[config.mk]
export PLATFORM = ihp-sg13g2
export DESIGN_NAME = periph_obi_demux
export DESIGN_NICKNAME = d
export VERILOG_FILES = /design/src/rtl/periph_obi_demux.sv
export SDC_FILE = /design/constraint.sdc
export NUM_CORES = 1
export LEC_CHECK = 0
export ABC_AREA = 0
export CORE_AREA = 18 18 150 153
export DETAILED_ROUTE_END_ITERATION = 10
export DIE_AREA = 0 0 168 171
export DONT_BUFFER_PORTS = 1
export GPL_TIMING_DRIVEN = 0
export SLEW_MARGIN = 40
export SYNTH_ARGS = -nofsm -noshare
export SYNTH_HDL_FRONTEND = slang
export SYNTH_SLANG_ARGS = --single-unit
[constraint.sdc]
create_clock -name clk_i -period 3.6 [get_ports clk_i]
set_clock_uncertainty 0.1 [all_clocks]
set_input_delay 1.08 -clock clk_i [delete_from_list [all_inputs] [get_ports clk_i]]
set_output_delay 1.08 -clock clk_i [all_outputs]
set_load 0.1 [all_outputs]
[src/rtl/periph_obi_demux.sv]
// periph_obi_demux: one OBI initiator fanned out to NUM_PORTS peripheral targets.
// Addresses are decoded into fixed windows above 0x2000_0000.
// Accesses that hit no window get an error response.
// Responses return in order, and the order is tracked by a small target-code FIFO.
// New accesses only issue to the same target as the youngest outstanding one.
// This keeps responses in order without reordering buffers.
module periph_obi_demux #(
  parameter int          NUM_PORTS       = 9,
  parameter int          MAX_OUTSTANDING = 2,
  parameter logic [31:0] ERR_RDATA       = 32'hBADACCE5
) (
  input  logic                      clk_i,
  input  logic                      rst_i,
  // upstream OBI
  input  logic                      req_i,
  output logic                      gnt_o,
  input  logic [31:0]               addr_i,
  input  logic                      we_i,
  input  logic [3:0]                be_i,
  input  logic [31:0]               wdata_i,
  output logic                      rvalid_o,
  output logic [31:0]               rdata_o,
  output logic                      err_o,
  // downstream peripherals
  output logic [NUM_PORTS-1:0]      p_req_o,
  input  logic [NUM_PORTS-1:0]      p_gnt_i,
  output logic [31:0]               p_addr_o,
  output logic                      p_we_o,
  output logic [3:0]                p_be_o,
  output logic [31:0]               p_wdata_o,
  input  logic [NUM_PORTS-1:0]      p_rvalid_i,
  input  logic [NUM_PORTS*32-1:0]   p_rdata_i
);

  localparam int TW = $clog2(NUM_PORTS + 1);
  localparam int PW = (MAX_OUTSTANDING > 1) ? $clog2(MAX_OUTSTANDING) : 1;
  localparam int CW = $clog2(MAX_OUTSTANDING + 1);
  localparam logic [TW-1:0] UNMAPPED = TW'(NUM_PORTS);
  localparam logic [31:0]   BASE     = 32'h2000_0000;
  localparam int            NUM_WIN  = 9;

  // Half-open windows [lo, hi) as offsets from BASE; the gap at idx2 is deliberate.
  localparam logic [31:0] WIN_LO [NUM_WIN] = '{
    32'h0_0000, 32'h1_0000, 32'h2_0000, 32'h3_0000, 32'h4_0000,
    32'h5_0000, 32'h6_0000, 32'h6_8000, 32'h7_0000};
  localparam logic [31:0] WIN_HI [NUM_WIN] = '{
    32'h1_0000, 32'h2_0000, 32'h2_0100, 32'h4_0000, 32'h5_0000,
    32'h6_0000, 32'h6_8000, 32'h7_0000, 32'h8_0000};

  // Addresses below BASE wrap to huge offsets, so they miss every window.
  logic [31:0]          off;
  logic [NUM_PORTS-1:0] hit;
  logic                 dec_mapped;
  logic [TW-1:0]        dec_tgt;

  assign off        = addr_i - BASE;
  assign dec_mapped = |hit;

  for (genvar gi = 0; gi < NUM_PORTS; gi++) begin : g_win
    if (gi < NUM_WIN) begin : g_real
      assign hit[gi] = (off >= WIN_LO[gi]) && (off < WIN_HI[gi]);
    end else begin : g_none
      assign hit[gi] = 1'b0;
    end
  end

  // Encode the one-hot window hit into a target code; no hit means UNMAPPED.
  always_comb begin
    dec_tgt = UNMAPPED;
    for (int k = 0; k < NUM_PORTS; k++) begin
      if (hit[k]) dec_tgt = TW'(k);
    end
  end

  // FIFO and bookkeeping state
  logic [TW-1:0] fifo_q [MAX_OUTSTANDING];
  logic [PW-1:0] wr_ptr_q, wr_ptr_d, rd_ptr_q, rd_ptr_d;
  logic [CW-1:0] count_q, count_d;
  logic [TW-1:0] last_tgt_q, last_tgt_d;
  logic          err_pend_q, err_pend_d;

  logic fifo_full, fifo_empty, issue_ok, push, pop;

  assign fifo_full  = (count_q == CW'(MAX_OUTSTANDING));
  assign fifo_empty = (count_q == '0);
  assign issue_ok   = !fifo_full && (fifo_empty || (dec_tgt == last_tgt_q));

  // Address, we, be and wdata go to every port unchanged; only req is steered.
  assign p_addr_o  = addr_i;
  assign p_we_o    = we_i;
  assign p_be_o    = be_i;
  assign p_wdata_o = wdata_i;

  // Request steering and grant.
  // An unmapped access is granted locally as soon as ordering allows it.
  always_comb begin
    p_req_o = '0;
    gnt_o   = 1'b0;
    if (!rst_i && req_i && issue_ok) begin
      p_req_o = hit;
      gnt_o   = dec_mapped ? |(hit & p_gnt_i) : 1'b1;
    end
  end

  // Response side: select the head target's rvalid and rdata.
  logic [TW-1:0]        head_tgt;
  logic                 head_mapped;
  logic [NUM_PORTS-1:0] head_sel;
  logic [31:0]          head_rdata;

  assign head_tgt    = fifo_q[rd_ptr_q];
  assign head_mapped = (head_tgt != UNMAPPED);

  for (genvar gi = 0; gi < NUM_PORTS; gi++) begin : g_head
    assign head_sel[gi] = (head_tgt == TW'(gi));
  end

  // AND-OR mux of the head port's read data.
  always_comb begin
    head_rdata = '0;
    for (int k = 0; k < NUM_PORTS; k++) begin
      if (head_sel[k]) head_rdata = head_rdata | p_rdata_i[32*k +: 32];
    end
  end

  // rvalid from anything but the head port is ignored.
  // rdata and err are held at zero unless rvalid is high.
  always_comb begin
    rvalid_o = 1'b0;
    rdata_o  = '0;
    err_o    = 1'b0;
    if (!rst_i && !fifo_empty) begin
      rvalid_o = head_mapped ? |(head_sel & p_rvalid_i) : err_pend_q;
    end
    if (rvalid_o) begin
      rdata_o = head_mapped ? head_rdata : ERR_RDATA;
      err_o   = !head_mapped;
    end
  end

  assign push = gnt_o;     // gnt_o already implies req_i, !full and !rst_i
  assign pop  = rvalid_o;

  // Next state: count and pointers move on push and pop.
  // The error flag arms on an unmapped grant.
  // An unmapped grant can only follow other unmapped entries.
  // Each of those drains the cycle after its grant.
  // So the armed flag always belongs to the entry at the head one cycle later.
  always_comb begin
    wr_ptr_d   = wr_ptr_q;
    rd_ptr_d   = rd_ptr_q;
    count_d    = count_q;
    last_tgt_d = last_tgt_q;
    err_pend_d = err_pend_q;
    if (push) begin
      wr_ptr_d   = (wr_ptr_q == PW'(MAX_OUTSTANDING - 1)) ? '0 : wr_ptr_q + 1'b1;
      last_tgt_d = dec_tgt;
    end
    if (pop) begin
      rd_ptr_d = (rd_ptr_q == PW'(MAX_OUTSTANDING - 1)) ? '0 : rd_ptr_q + 1'b1;
    end
    case ({push, pop})
      2'b10:   count_d = count_q + 1'b1;
      2'b01:   count_d = count_q - 1'b1;
      default: count_d = count_q;
    endcase
    if (push && !dec_mapped) err_pend_d = 1'b1;
    else if (pop)            err_pend_d = 1'b0;
  end

  // State registers; reset discards every outstanding entry.
  always_ff @(posedge clk_i) begin
    if (rst_i) begin
      wr_ptr_q   <= '0;
      rd_ptr_q   <= '0;
      count_q    <= '0;
      last_tgt_q <= UNMAPPED;
      err_pend_q <= 1'b0;
    end else begin
      wr_ptr_q   <= wr_ptr_d;
      rd_ptr_q   <= rd_ptr_d;
      count_q    <= count_d;
      last_tgt_q <= last_tgt_d;
      err_pend_q <= err_pend_d;
    end
  end

  // FIFO storage. Entries are cleared on reset so the head is never X.
  always_ff @(posedge clk_i) begin
    if (rst_i) begin
      for (int k = 0; k < MAX_OUTSTANDING; k++) fifo_q[k] <= UNMAPPED;
    end else if (push) begin
      fifo_q[wr_ptr_q] <= dec_tgt;
    end
  end

endmodule

==> impl_summary.log, run 1 <==
[metrics] status: complete, but fails checks
[metrics] failing checks: setup timing
[metrics] total wire length: approximately 35000 um
[metrics] initial cell density of the core: about two fifths
[metrics] antenna violations before repair: 0
[metrics] Row Count: 35
[metrics] flops & latches, synth: 18
[metrics] number of maximum-capacitance constraint violations: 0
[metrics] antenna diode count: 0
[metrics] highest clock rate: about 0.26 GHz
[metrics] routed via count divided by cell count: just over 8
[metrics] detail-routed net length per standard cell: just over 50 um
[metrics] post-route cell area: approximately 8000 um2
[metrics] overall via count from detail_route: roughly 5700
[metrics] kind of launch point of the worst setup path: primary input
[metrics] CTS sink cnt: 18
[metrics] clock tree from TritonCTS: done
[metrics] sequential cell area fraction in the yosys report: between 10 and 15%
[metrics] detailed-route DRC error count: 0
[metrics] Boundary Pins: about 490
[metrics] number of port buffers: 0
[metrics] Metal2 wire length: between 15000 and 20000 um
[metrics] Detailed Route Iter0 Violations: 520
[metrics] largest family of logic cells by synthesized area: simple AND/OR/NAND/NOR gates
[metrics] Fin Setup TNS: -1.46 ns
[metrics] routability congestion estimate: around 0.75
[metrics] length of routed Metal4 wiring: between 4000 and 5000 um
[metrics] placed cell area: around 7400 um2
[metrics] source of the critical timing path: addr_i[16]
[metrics] number of CTS-inserted buffers: 5
[metrics] Clk pin slew, worst setup/hold paths: about 0.04 ns
[metrics] total count of max-transition violations in the final report: 0
[metrics] Layout area overhead: 18.5%
[metrics] final critical-path setup slack: -0.207 ns
[metrics] required time of the critical path: 2.42 ns
[metrics] post-route antenna net violation count: 0
[metrics] Syn Inst Count: 599
[metrics] HPWL after detailed placement: 31300 um
[metrics] fraction of layout instances using a drive strength above 1: 20.1%
[metrics] final worst-path cycle share: 106%
[metrics] DP Worst Slack: -0.740 ns
[metrics] hold crit path type: flop to flop
[metrics] leading cell types in the layout, fill and taps excluded: buf_1 (131), a22oi_1 (124), nand2_1 (39)
[metrics] pwr/cell area: roughly 84 nW/um2
[metrics] commonest non-fill, non-tap cell in the layout: buf_1
[metrics] # setup viols final: 9
[metrics] multiplexer share of the synthesized area: 5.34%
[metrics] maximum VDD drop: roughly 0.0015 V
[metrics] Hold Crit Start: err_pend_q
[metrics] die span in y: 171 um
[metrics] number of levels in the clock H-tree: 2
[metrics] Primary FF master, synth: dfrbpq_1
[metrics] Syn Area/Cell: 11.3 um2
[metrics] Detailed Routing Iterations Pass 1: 7
[metrics] latest clock arrival within the worst-skew pair: between 0.15 and 0.2 ns
[metrics] critical path start-end classification: primary input to output port
[metrics] Post-Route Utilization: approximately 46%
[metrics] complex-gate fraction of the synthesized area: 27.5%
[metrics] nature of the critical path endpoint: output port
[metrics] max_slew headroom: 63.4%
[metrics] leak pwr: slightly above 600 nW
[metrics] Chip Width: around 170 um
[metrics] number of synthesis warnings: 1
[metrics] area of the die: between 20000 and 30000 um2
[metrics] crit path time final: roughly 3.8 ns
[metrics] global-route usage over all layers: between 10% and 20%
[metrics] number of tap cells inserted: 0
[metrics] Core Area: 17400 um2
[metrics] clk buf depth: 2
[metrics] global-route wire length before repair: 47400 um
[metrics] Cell Area, Synth: about 6800 um2
[metrics] share of the synthesized netlist area taken by xor and xnor gates: less than 1%
[metrics] count of final hold-check violations: 0
[metrics] final layout net count: between 1000 and 1500
[metrics] largest net degree at the start of global routing: 9
[metrics] via count of the first global-routing pass: 5322
[metrics] total chip power: about 0.00068 W
[metrics] unrepaired setup endpoints after global routing: yes
[metrics] GRT overflow: 0
[metrics] Metal3 Wirelength: 14900 um
[metrics] simple-gate area share of the yosys netlist: 34.9%
[metrics] synth unique cells: 33
[metrics] pins over their fanout limit: 0
[metrics] peak fanout along the critical path: 8
[metrics] library cell used as clock root buffer: buf_4
[metrics] WP data arrival: roughly 2.6 ns
[metrics] Least-Margin Pin Slew: approximately 0.9 ns
Yosys cell counts (all sizes together) (3+ instances only):
cell type	count	share of area, %
a21oi	17	2.4
o21ai	18	2.4
nand3b	6	1.1
nand2	41	4.4
buf	128	18
mux2	20	5.3
dfrbpq	18	13
or2	13	1.7
nor4	11	2.4
a22oi	124	20
and3	4	0.75
inv	12	0.96
xor2	3	0.64
a221oi	11	2.4
and4	19	4.1
nand2b	11	1.5
nand4	22	3.5
nor2b	34	4.5
nand3	26	3.5
and2	10	1.3
nor3	15	2.0
nor2	28	3.2
a21o	3	0.56
flip-flops by register name (all words and copies together) (netlist names), named ones only:
signal      cells
count_q         2
err_pend_q      1
fifo_q          8
last_tgt_q      4
rd_ptr_q        1
wr_ptr_q        1
path summary, 6_finish.rpt:
| kind | end | slack [ns] | cells past startpoint |
|---|---|---|---|
| worst min register to register | err_pend_q | 0.22 | 2 |
| worst min-delay path | err_pend_q | 0.22 | 2 |
| worst max-delay path | p_req_o[5] | -0.21 | 10 |
| worst max register to register | count_q[0] | 1.77 | 11 |
through the flow:
step	cells	hold slack (ns)
final	696	0.217
after global routing	696	0.245
after CTS	686	0.218
after detailed placement	659	0.208
after global placement	616	0.205
after floorplan	616	0.174
final cells by class:
type / count / area [um2]
Sequential cell: 18 / 882
Timing Repair Buffer: 76 / 744
Multi-Input combinational cell: 440 / 4920
Buffer: 125 / 1230
Tie cell: 18 / 131
Inverter: 12 / 70.8
Clock buffer: 5 / 72.6
Fill cell: 1097 / 9350
Clock inverter: 2 / 10.9
per-layer routing:
metal | vias up | GRT usage, % | part of all wire [%]
Metal5 | - | 0.0982 | 1.1
Metal2 | 2683 | 35.6 | 44
Metal1 | 2369 | - | -
Metal4 | 114 | 5.13 | 13
Metal3 | 506 | 22.6 | 42
critical path, stage by stage:
cell	delay, ns
buf_16	0.06
buf_16	0.07
nand2b_1	0.10
a21oi_2	0.07
o21ai_1	0.09
buf_2	0.10
nor4_2	0.16
nor4_2	0.09
buf_8	0.12
nor4_2	0.70
where the power goes:
part           switching [W]  internal [W]   total, W
registers         0.00000324      0.000269   0.000273
clock network      0.0000451     0.0000526  0.0000983
logic               0.000230     0.0000759   0.000306
total               0.000279      0.000398   0.000677
timing repair:
action                                  4_1_cts  5_1_grt
setup buffers                                23       12
gates resized for setup                      48       28
hold endpoints to repair                      0        0
endpoints found under the setup margin       41       37
hold buffers                                  0        0
pin swaps                                    20       25
kinds of logic after synthesis:
group	after synthesis
simple gates	244
buf+inv	140
flops	18
mux	20
other cells	1
compound gates	173
xor+xnor	3
Power figures use the tool's default switching activity.
==> run 2: changes to the inputs <==
REMOVE_ABC_BUFFERS = 1   (was default)
==> impl_summary.log, run 2 (synthesis gave the netlist of run 1 again) <==
[metrics] depth of the worst hold-timing path: 2 (unchanged)
[metrics] Top Registers: fifo_q: 8 flops, last_tgt_q: 4 flops, count_q: 2 flops (unchanged)
[metrics] count of buffering cells on the critical path with inverters included: 3 (was 4)
[metrics] critical path start-end classification: primary input to output port (unchanged)
[metrics] cell class contributing the biggest share of worst-path delay: simple AND/OR/NAND/NOR gates (unchanged)
[metrics] fraction of layout instances using a drive strength above 1: 19.8% (was 20.1%)
[metrics] Chip Width: 168 um (unchanged)
[metrics] cell count after placement: 548 (was 659)
[metrics] number of cells on the worst reg-to-reg path: 11 (unchanged)
[metrics] hold crit path type: flop to flop (unchanged)
[metrics] Layout area overhead: 1.66% (was 18.5%)
[metrics] maximum VDD drop: 0.000776 V (was 0.00154 V)
[metrics] peak fanout along the critical path: 7 (was 8)
[metrics] latest clock arrival within the worst-skew pair: 0.19 ns (was 0.18 ns)
[metrics] length of routed Metal4 wiring: 3550 um (was 4450 um)
[metrics] initial cell density of the core: 39.1% (unchanged)
[metrics] Metal2 wire length: 12200 um (was 15600 um)
[metrics] kind of launch point of the worst setup path: primary input (unchanged)
[metrics] crit-path most repeated cell: nor4_2 (unchanged)
[metrics] max_slew headroom: 63.6% (was 63.4%)
[metrics] final layout net count: 955 (was 1074)
[metrics] detail-routed net length per standard cell: 52.3 um (was 50.9 um)
[metrics] Least-Margin Pin Slew: 0.913 ns (was 0.918 ns)
[metrics] GRT overflow: 0 (unchanged)
[metrics] number of flip-flops under the largest register name: 8 (unchanged)
[metrics] unrepaired setup endpoints after global routing: yes (unchanged)
[metrics] global-route usage over all layers: 12.9% (was 15.2%)
[metrics] count of final hold-check violations: 0 (unchanged)
[metrics] Detailed Route Iter0 Violations: 568 (was 520)
[metrics] clk buf depth: 2 (unchanged)
[metrics] slowest cell on the critical path: nor4_2 (unchanged)
[metrics] library cell used as clock root buffer: buf_4 (unchanged)
[metrics] area of the die: 28700 um2 (unchanged)
[metrics] total wire length: 30200 um (was 35400 um)
[metrics] Top Layer Used: Metal5 (unchanged)
[metrics] number of port buffers: 0 (unchanged)
[metrics] leak pwr: 681 nW (was 621 nW)
[metrics] post-route antenna net violation count: 0 (unchanged)
[metrics] Post-Route Utilization: 39.7% (was 46.3%)
[metrics] final worst-path cycle share: 108% (was 106%)
[metrics] Biggest register: fifo_q (unchanged)
[metrics] Metal3 Wirelength: 14100 um (was 14900 um)
[metrics] number of maximum-capacitance constraint violations: 0 (unchanged)
[metrics] Detailed Routing Iterations Pass 1: 5 (was 7)
[metrics] leading cell types in the layout, fill and taps excluded: a22oi_1 (124), buf_1 (42), nand2_1 (40) (was buf_1 (131), a22oi_1 (124), nand2_1 (39))
[metrics] crit path time final: 3.88 ns (was 3.81 ns)
[metrics] number of levels in the clock H-tree: 2 (unchanged)
[metrics] Hold Crit Start: err_pend_q (unchanged)
[metrics] detailed-route DRC error count: 0 (unchanged)
[metrics] Boundary Pins: 491 (unchanged)
[metrics] Clk pin slew, worst setup/hold paths: 0.04 ns (about the same)
[metrics] clock tree from TritonCTS: done (unchanged)
[metrics] antenna violations before repair: 0 (unchanged)
[metrics] routability congestion estimate: 0.750 (was 0.747)
[metrics] pins over their fanout limit: 0 (unchanged)
[metrics] # setup viols final: 10 (was 9)
[metrics] routed via count divided by cell count: 9.01 (was 8.15)
[metrics] largest net degree at the start of global routing: 19 (was 9)
[metrics] Hold Path End: err_pend_q (unchanged)
[metrics] Core Area: 17400 um2 (unchanged)
[metrics] WP data arrival: 2.70 ns (was 2.63 ns)
[metrics] CTS sink cnt: 18 (unchanged)
[metrics] pwr/cell area: 72.7 nW/um2 (was 84.1 nW/um2)
[metrics] die span in y: 171 um (unchanged)
[metrics] final critical-path setup slack: -0.278 ns (was -0.207 ns)
[metrics] via count of the first global-routing pass: 4696 (was 5322)
[metrics] largest stage delay on the critical path: 0.73 ns (was 0.70 ns)
[metrics] slack of the worst reg-to-reg path: 1.82 ns (was 1.77 ns)
[metrics] status: complete, but fails checks (unchanged)
[metrics] reg2reg end: count_q[0] (unchanged)
[metrics] antenna diode count: 0 (unchanged)
[metrics] Final Instance Count excl. Fillers: 577 (was 696)
[metrics] overall via count from detail_route: 5201 (was 5672)
[metrics] nature of the critical path endpoint: output port (unchanged)
[metrics] failing checks: setup timing (unchanged)
[metrics] total count of max-transition violations in the final report: 0 (unchanged)
[metrics] required time of the critical path: 2.42 ns (about the same)
[metrics] HPWL after detailed placement: 25900 um (was 31300 um)
[metrics] number of CTS-inserted buffers: 5 (unchanged)
[metrics] commonest non-fill, non-tap cell in the layout: a22oi_1 (was buf_1)
[metrics] cell-by-cell trace of the critical path: nor2_2 > nand4_1 > nand2b_2 > buf_8 > nor4_2 > nor4_2 > buf_4 > buf_16 > nor4_2 (was buf_16 > buf_16 > nand2b_1 > a21oi_2 > o21ai_1 > buf_2 > nor4_2 > nor4_2 > buf_8 > nor4_2)
[metrics] Row Count: 35 (unchanged)
[metrics] number of fill cells in the layout: 1146 (was 1097)
[metrics] global-route wire length before repair: 40800 um (was 47400 um)
[metrics] number of tap cells inserted: 0 (unchanged)
[metrics] highest clock rate: 0.258 GHz (was 0.263 GHz)
-- run 2: changes by cell type in the layout (fill, tap and decap cells not counted), sizes merged --
cell	before	now
buf	206	87
-- run 2: final cells by class --
type	instances	area (um2)	share of cell area, %
Clock inverter	2	10.9	0.158
Clock buffer	5	72.6	1.05
Timing Repair Buffer	82	824	11.9
Sequential cell	18	882	12.8
Inverter	12	67.1	0.972
Multi-Input combinational cell	440	4920	71.2
Tie cell	18	131	1.89
-- run 2: power by group --
part | internal, W | switching, W
Sequential | 0.000269 | 0.00000319
Combinational | 0.0000510 | 0.0000770
Clock | 0.0000527 | 0.0000484
Total | 0.000373 | 0.000129
-- run 2: worst max-delay path by stage --
stage	from	end	slack, ns	cells after the start
after global routing	addr_i[25]	p_req_o[3]	-0.36	9
after CTS	addr_i[19]	p_req_o[1]	-0.27	9
after global placement	p_rvalid_i[0]	rdata_o[1]	-1.24	7
after floorplan	addr_i[26]	p_req_o[1]	-0.82	6
after detailed placement	addr_i[26]	p_req_o[0]	-1.08	9
final	addr_i[25]	p_req_o[3]	-0.28	9
-- run 2: through the flow --
stage	cell area [um2]	setup TNS, ns	hold slack, ns	power, W	worst slack, ns
6_report	6910	-2.31	0.202	0.000502	-0.278
3_3_place_gp	5720	-47.38	0.198	0.000373	-1.24
5_1_grt	6910	-3.00	0.240	0.000522	-0.362
3_5_place_dp	6230	-22.35	0.201	0.000380	-1.08
2_1_floorplan	5720	-21.69	0.167	0.000360	-0.819
4_1_cts	6790	-2.34	0.211	0.000500	-0.272
-- run 2: per-layer routing --
metal,track usage [%],vias to the layer above
Metal5,0.233,-
Metal2,28.5,2475
Metal3,21.0,548
Metal4,3.16,56
Metal1,-,2122
-- run 2: repair_timing --
| item | CTS | global route |
|---|---|---|
| hold endpoints to repair | 0 | 0 |
| gates resized for setup | 82 | 28 |
| setup endpoints to repair | 44 | 36 |
| pin swaps | 19 | 13 |
| setup buffers | 24 | 6 |
| hold buffers | 0 | 0 |
| gates cloned | 0 | 0 |
-- run 2: worst register-to-register path, delay by kind of cell (launching register included) --
| family | cells | stage delay (ns) |
|---|---|---|
| AOI/OAI and AO/OA | 2 | 0.24 |
| DFF | 1 | 0.18 |
| buffers and inverters | 4 | 0.48 |
| muxes | 1 | 0.26 |
| and+or+nand+nor | 4 | 0.40 |
==> run 3: changes to the inputs <==
SETUP_SLACK_MARGIN = 0.2   (was default)
SLEW_MARGIN = 15   (was 40)
==> impl_summary.log, run 3 (synthesis gave the netlist of run 1 again) <==
[metrics] number of levels in the clock H-tree: 2 (unchanged)
[metrics] initial cell density of the core: 39.1% (unchanged)
[metrics] count of final hold-check violations: 0 (unchanged)
[metrics] number of CTS-inserted buffers: 5 (unchanged)
[metrics] # setup viols final: 27 (was 10)
[metrics] antenna diode count: 0 (unchanged)
[metrics] total wire length: 31500 um (was 30200 um)
[metrics] final layout net count: 994 (was 955)
[metrics] HPWL after detailed placement: 25700 um (was 25900 um)
[metrics] number of flip-flops under the largest register name: 8 (unchanged)
[metrics] post-route antenna net violation count: 0 (unchanged)
[metrics] leading cell types in the layout, fill and taps excluded: a22oi_1 (124), buf_1 (64), nand2_1 (40) (was a22oi_1 (124), buf_1 (42), nand2_1 (40))
[metrics] Biggest register: fifo_q (unchanged)
[metrics] global-route wire length before repair: 42600 um (was 40800 um)
[metrics] via count of the first global-routing pass: 4999 (was 4696)
[metrics] Fin Setup TNS: -4.01 ns (was -2.31 ns)
[metrics] nature of the critical path endpoint: flop (was output port)
[metrics] status: complete, but fails checks (unchanged)
[metrics] max_slew headroom: 62.0% (was 63.6%)
[metrics] Least-Margin Pin Slew: 0.953 ns (was 0.913 ns)
[metrics] post-route cell area: 7410 um2 (was 6910 um2)
[metrics] largest net degree at the start of global routing: 19 (unchanged)
[metrics] failing checks: setup timing (unchanged)
[metrics] Detailed Route Iter0 Violations: 601 (was 568)
[metrics] final critical-path setup slack: -0.446 ns (was -0.278 ns)
[metrics] area of the die: 28700 um2 (unchanged)
[metrics] maximum VDD drop: 0.000711 V (was 0.000776 V)
[metrics] die span in y: 171 um (unchanged)
[metrics] clock tree from TritonCTS: done (unchanged)
[metrics] final worst-path cycle share: 112% (was 108%)
[metrics] leak pwr: 658 nW (was 681 nW)
[metrics] slowest cell on the critical path: xor2_1 (was nor4_2)
[metrics] DP Worst Slack: -1.32 ns (was -1.08 ns)
[metrics] pwr/cell area: 70.1 nW/um2 (was 72.7 nW/um2)
[metrics] overall via count from detail_route: 5495 (was 5201)
[metrics] library cell used as clock root buffer: buf_4 (unchanged)
[metrics] critical path start-end classification: primary input to flop (was primary input to output port)
[metrics] detail-routed net length per standard cell: 51.1 um (was 52.3 um)
[metrics] unrepaired setup endpoints after global routing: yes (unchanged)
[metrics] highest clock rate: 0.247 GHz (was 0.258 GHz)
[metrics] number of tap cells inserted: 0 (unchanged)
[metrics] peak fanout along the critical path: 2 (was 7)
[metrics] commonest non-fill, non-tap cell in the layout: a22oi_1 (unchanged)
[metrics] kind of launch point of the worst setup path: primary input (unchanged)
[metrics] WP data arrival: 4.01 ns (was 2.70 ns)
[metrics] antenna violations before repair: 0 (unchanged)
[metrics] total count of max-transition violations in the final report: 0 (unchanged)
[metrics] crit-path most repeated cell: buf_1 (was nor4_2)
[metrics] Top Registers: fifo_q: 8 flops, last_tgt_q: 4 flops, count_q: 2 flops (unchanged)
[metrics] fraction of layout instances using a drive strength above 1: 20.9% (was 19.8%)
[metrics] number of maximum-capacitance constraint violations: 0 (unchanged)
[metrics] latest clock arrival within the worst-skew pair: 0.19 ns (about the same)
[metrics] required time of the critical path: 3.57 ns (was 2.42 ns)
[metrics] GRT overflow: 0 (unchanged)
[metrics] largest stage delay on the critical path: 0.13 ns (was 0.73 ns)
[metrics] Row Count: 35 (unchanged)
[metrics] Chip Width: 168 um (unchanged)
[metrics] hold crit path type: flop to flop (unchanged)
[metrics] Detailed Routing Iterations Pass 1: 6 (was 5)
[metrics] routed via count divided by cell count: 8.92 (was 9.01)
[metrics] pins over their fanout limit: 0 (unchanged)
[metrics] routability congestion estimate: 0.750 (unchanged)
[metrics] placed cell area: 6160 um2 (was 6230 um2)
[metrics] Boundary Pins: 491 (unchanged)
[metrics] detailed-route DRC error count: 0 (unchanged)
[metrics] CTS sink cnt: 18 (unchanged)
[metrics] Clk pin slew, worst setup/hold paths: 0.04 ns (about the same)
[metrics] number of hold buffers added after cts: 0 (unchanged)
[metrics] Core Area: 17400 um2 (unchanged)
[metrics] crit path time final: 4.05 ns (was 3.88 ns)
[metrics] Layout area overhead: 8.97% (was 1.66%)
[metrics] clk buf depth: 2 (unchanged)
[metrics] number of port buffers: 0 (unchanged)
[metrics] global-route usage over all layers: 13.4% (was 12.9%)
==> run 3: cell types whose count changed in the layout (fill, tap and decap cells not counted), sizes merged <==
cell,previous run,this run
buf,87,126
==> run 3: final cells by class <==
class / instances / area [um2]
Clock buffer: 5 / 72.6
Clock inverter: 2 / 10.9
Fill cell: 1108 / 9990
Inverter: 12 / 70.8
Multi-Input combinational cell: 440 / 4920
Sequential cell: 18 / 882
Tie cell: 18 / 131
Timing Repair Buffer: 121 / 1320
==> run 3: what timing repair did <==
item,in CTS,in global routing
pin swaps,29,6
setup endpoints to repair,44,47
setup buffers,58,3
gates resized for setup,125,19
==> run 3: stage by stage <==
step | util [%] | hold WS (ns) | std cells | power [W]
floorplan | - | 0.167 | 488 | 0.000360
global placement | 32.9 | 0.198 | 488 | 0.000373
detailed placement | 35.4 | 0.199 | 548 | 0.000379
CTS | 41.6 | 0.211 | 613 | 0.000507
global route | 42.6 | 0.227 | 616 | 0.000537
finish | 42.6 | 0.206 | 616 | 0.000519
==> run 3: metal layers <==
layer   GRT usage (%)  wire length (um)
Metal4           3.01              3940
Metal5          0.282               389
Metal3           21.7             14400
Metal2           29.8             12800
==> run 3: worst paths after layout <==
check | from | to | slack [ns] | depth (start not counted)
min | err_pend_q | err_pend_q | 0.21 | 2
min reg2reg | err_pend_q | err_pend_q | 0.21 | 2
max | p_rvalid_i[2] | rd_ptr_q | -0.45 | 39
max reg2reg | flop | rd_ptr_q | -0.31 | 43
==> run 3: power by group <==
part	internal (W)	total, W	switching [W]
clock	0.0000528	0.000103	0.0000501
sequential	0.000269	0.000273	0.00000373
combinational	0.0000595	0.000142	0.0000828
==> run 3: worst max-delay path: cells and delay by family <==
family          cells  cell delay, ns
simple gates        3            0.20
xor+xnor            1            0.13
buf+inv            33            2.36
compound gates      2            0.22
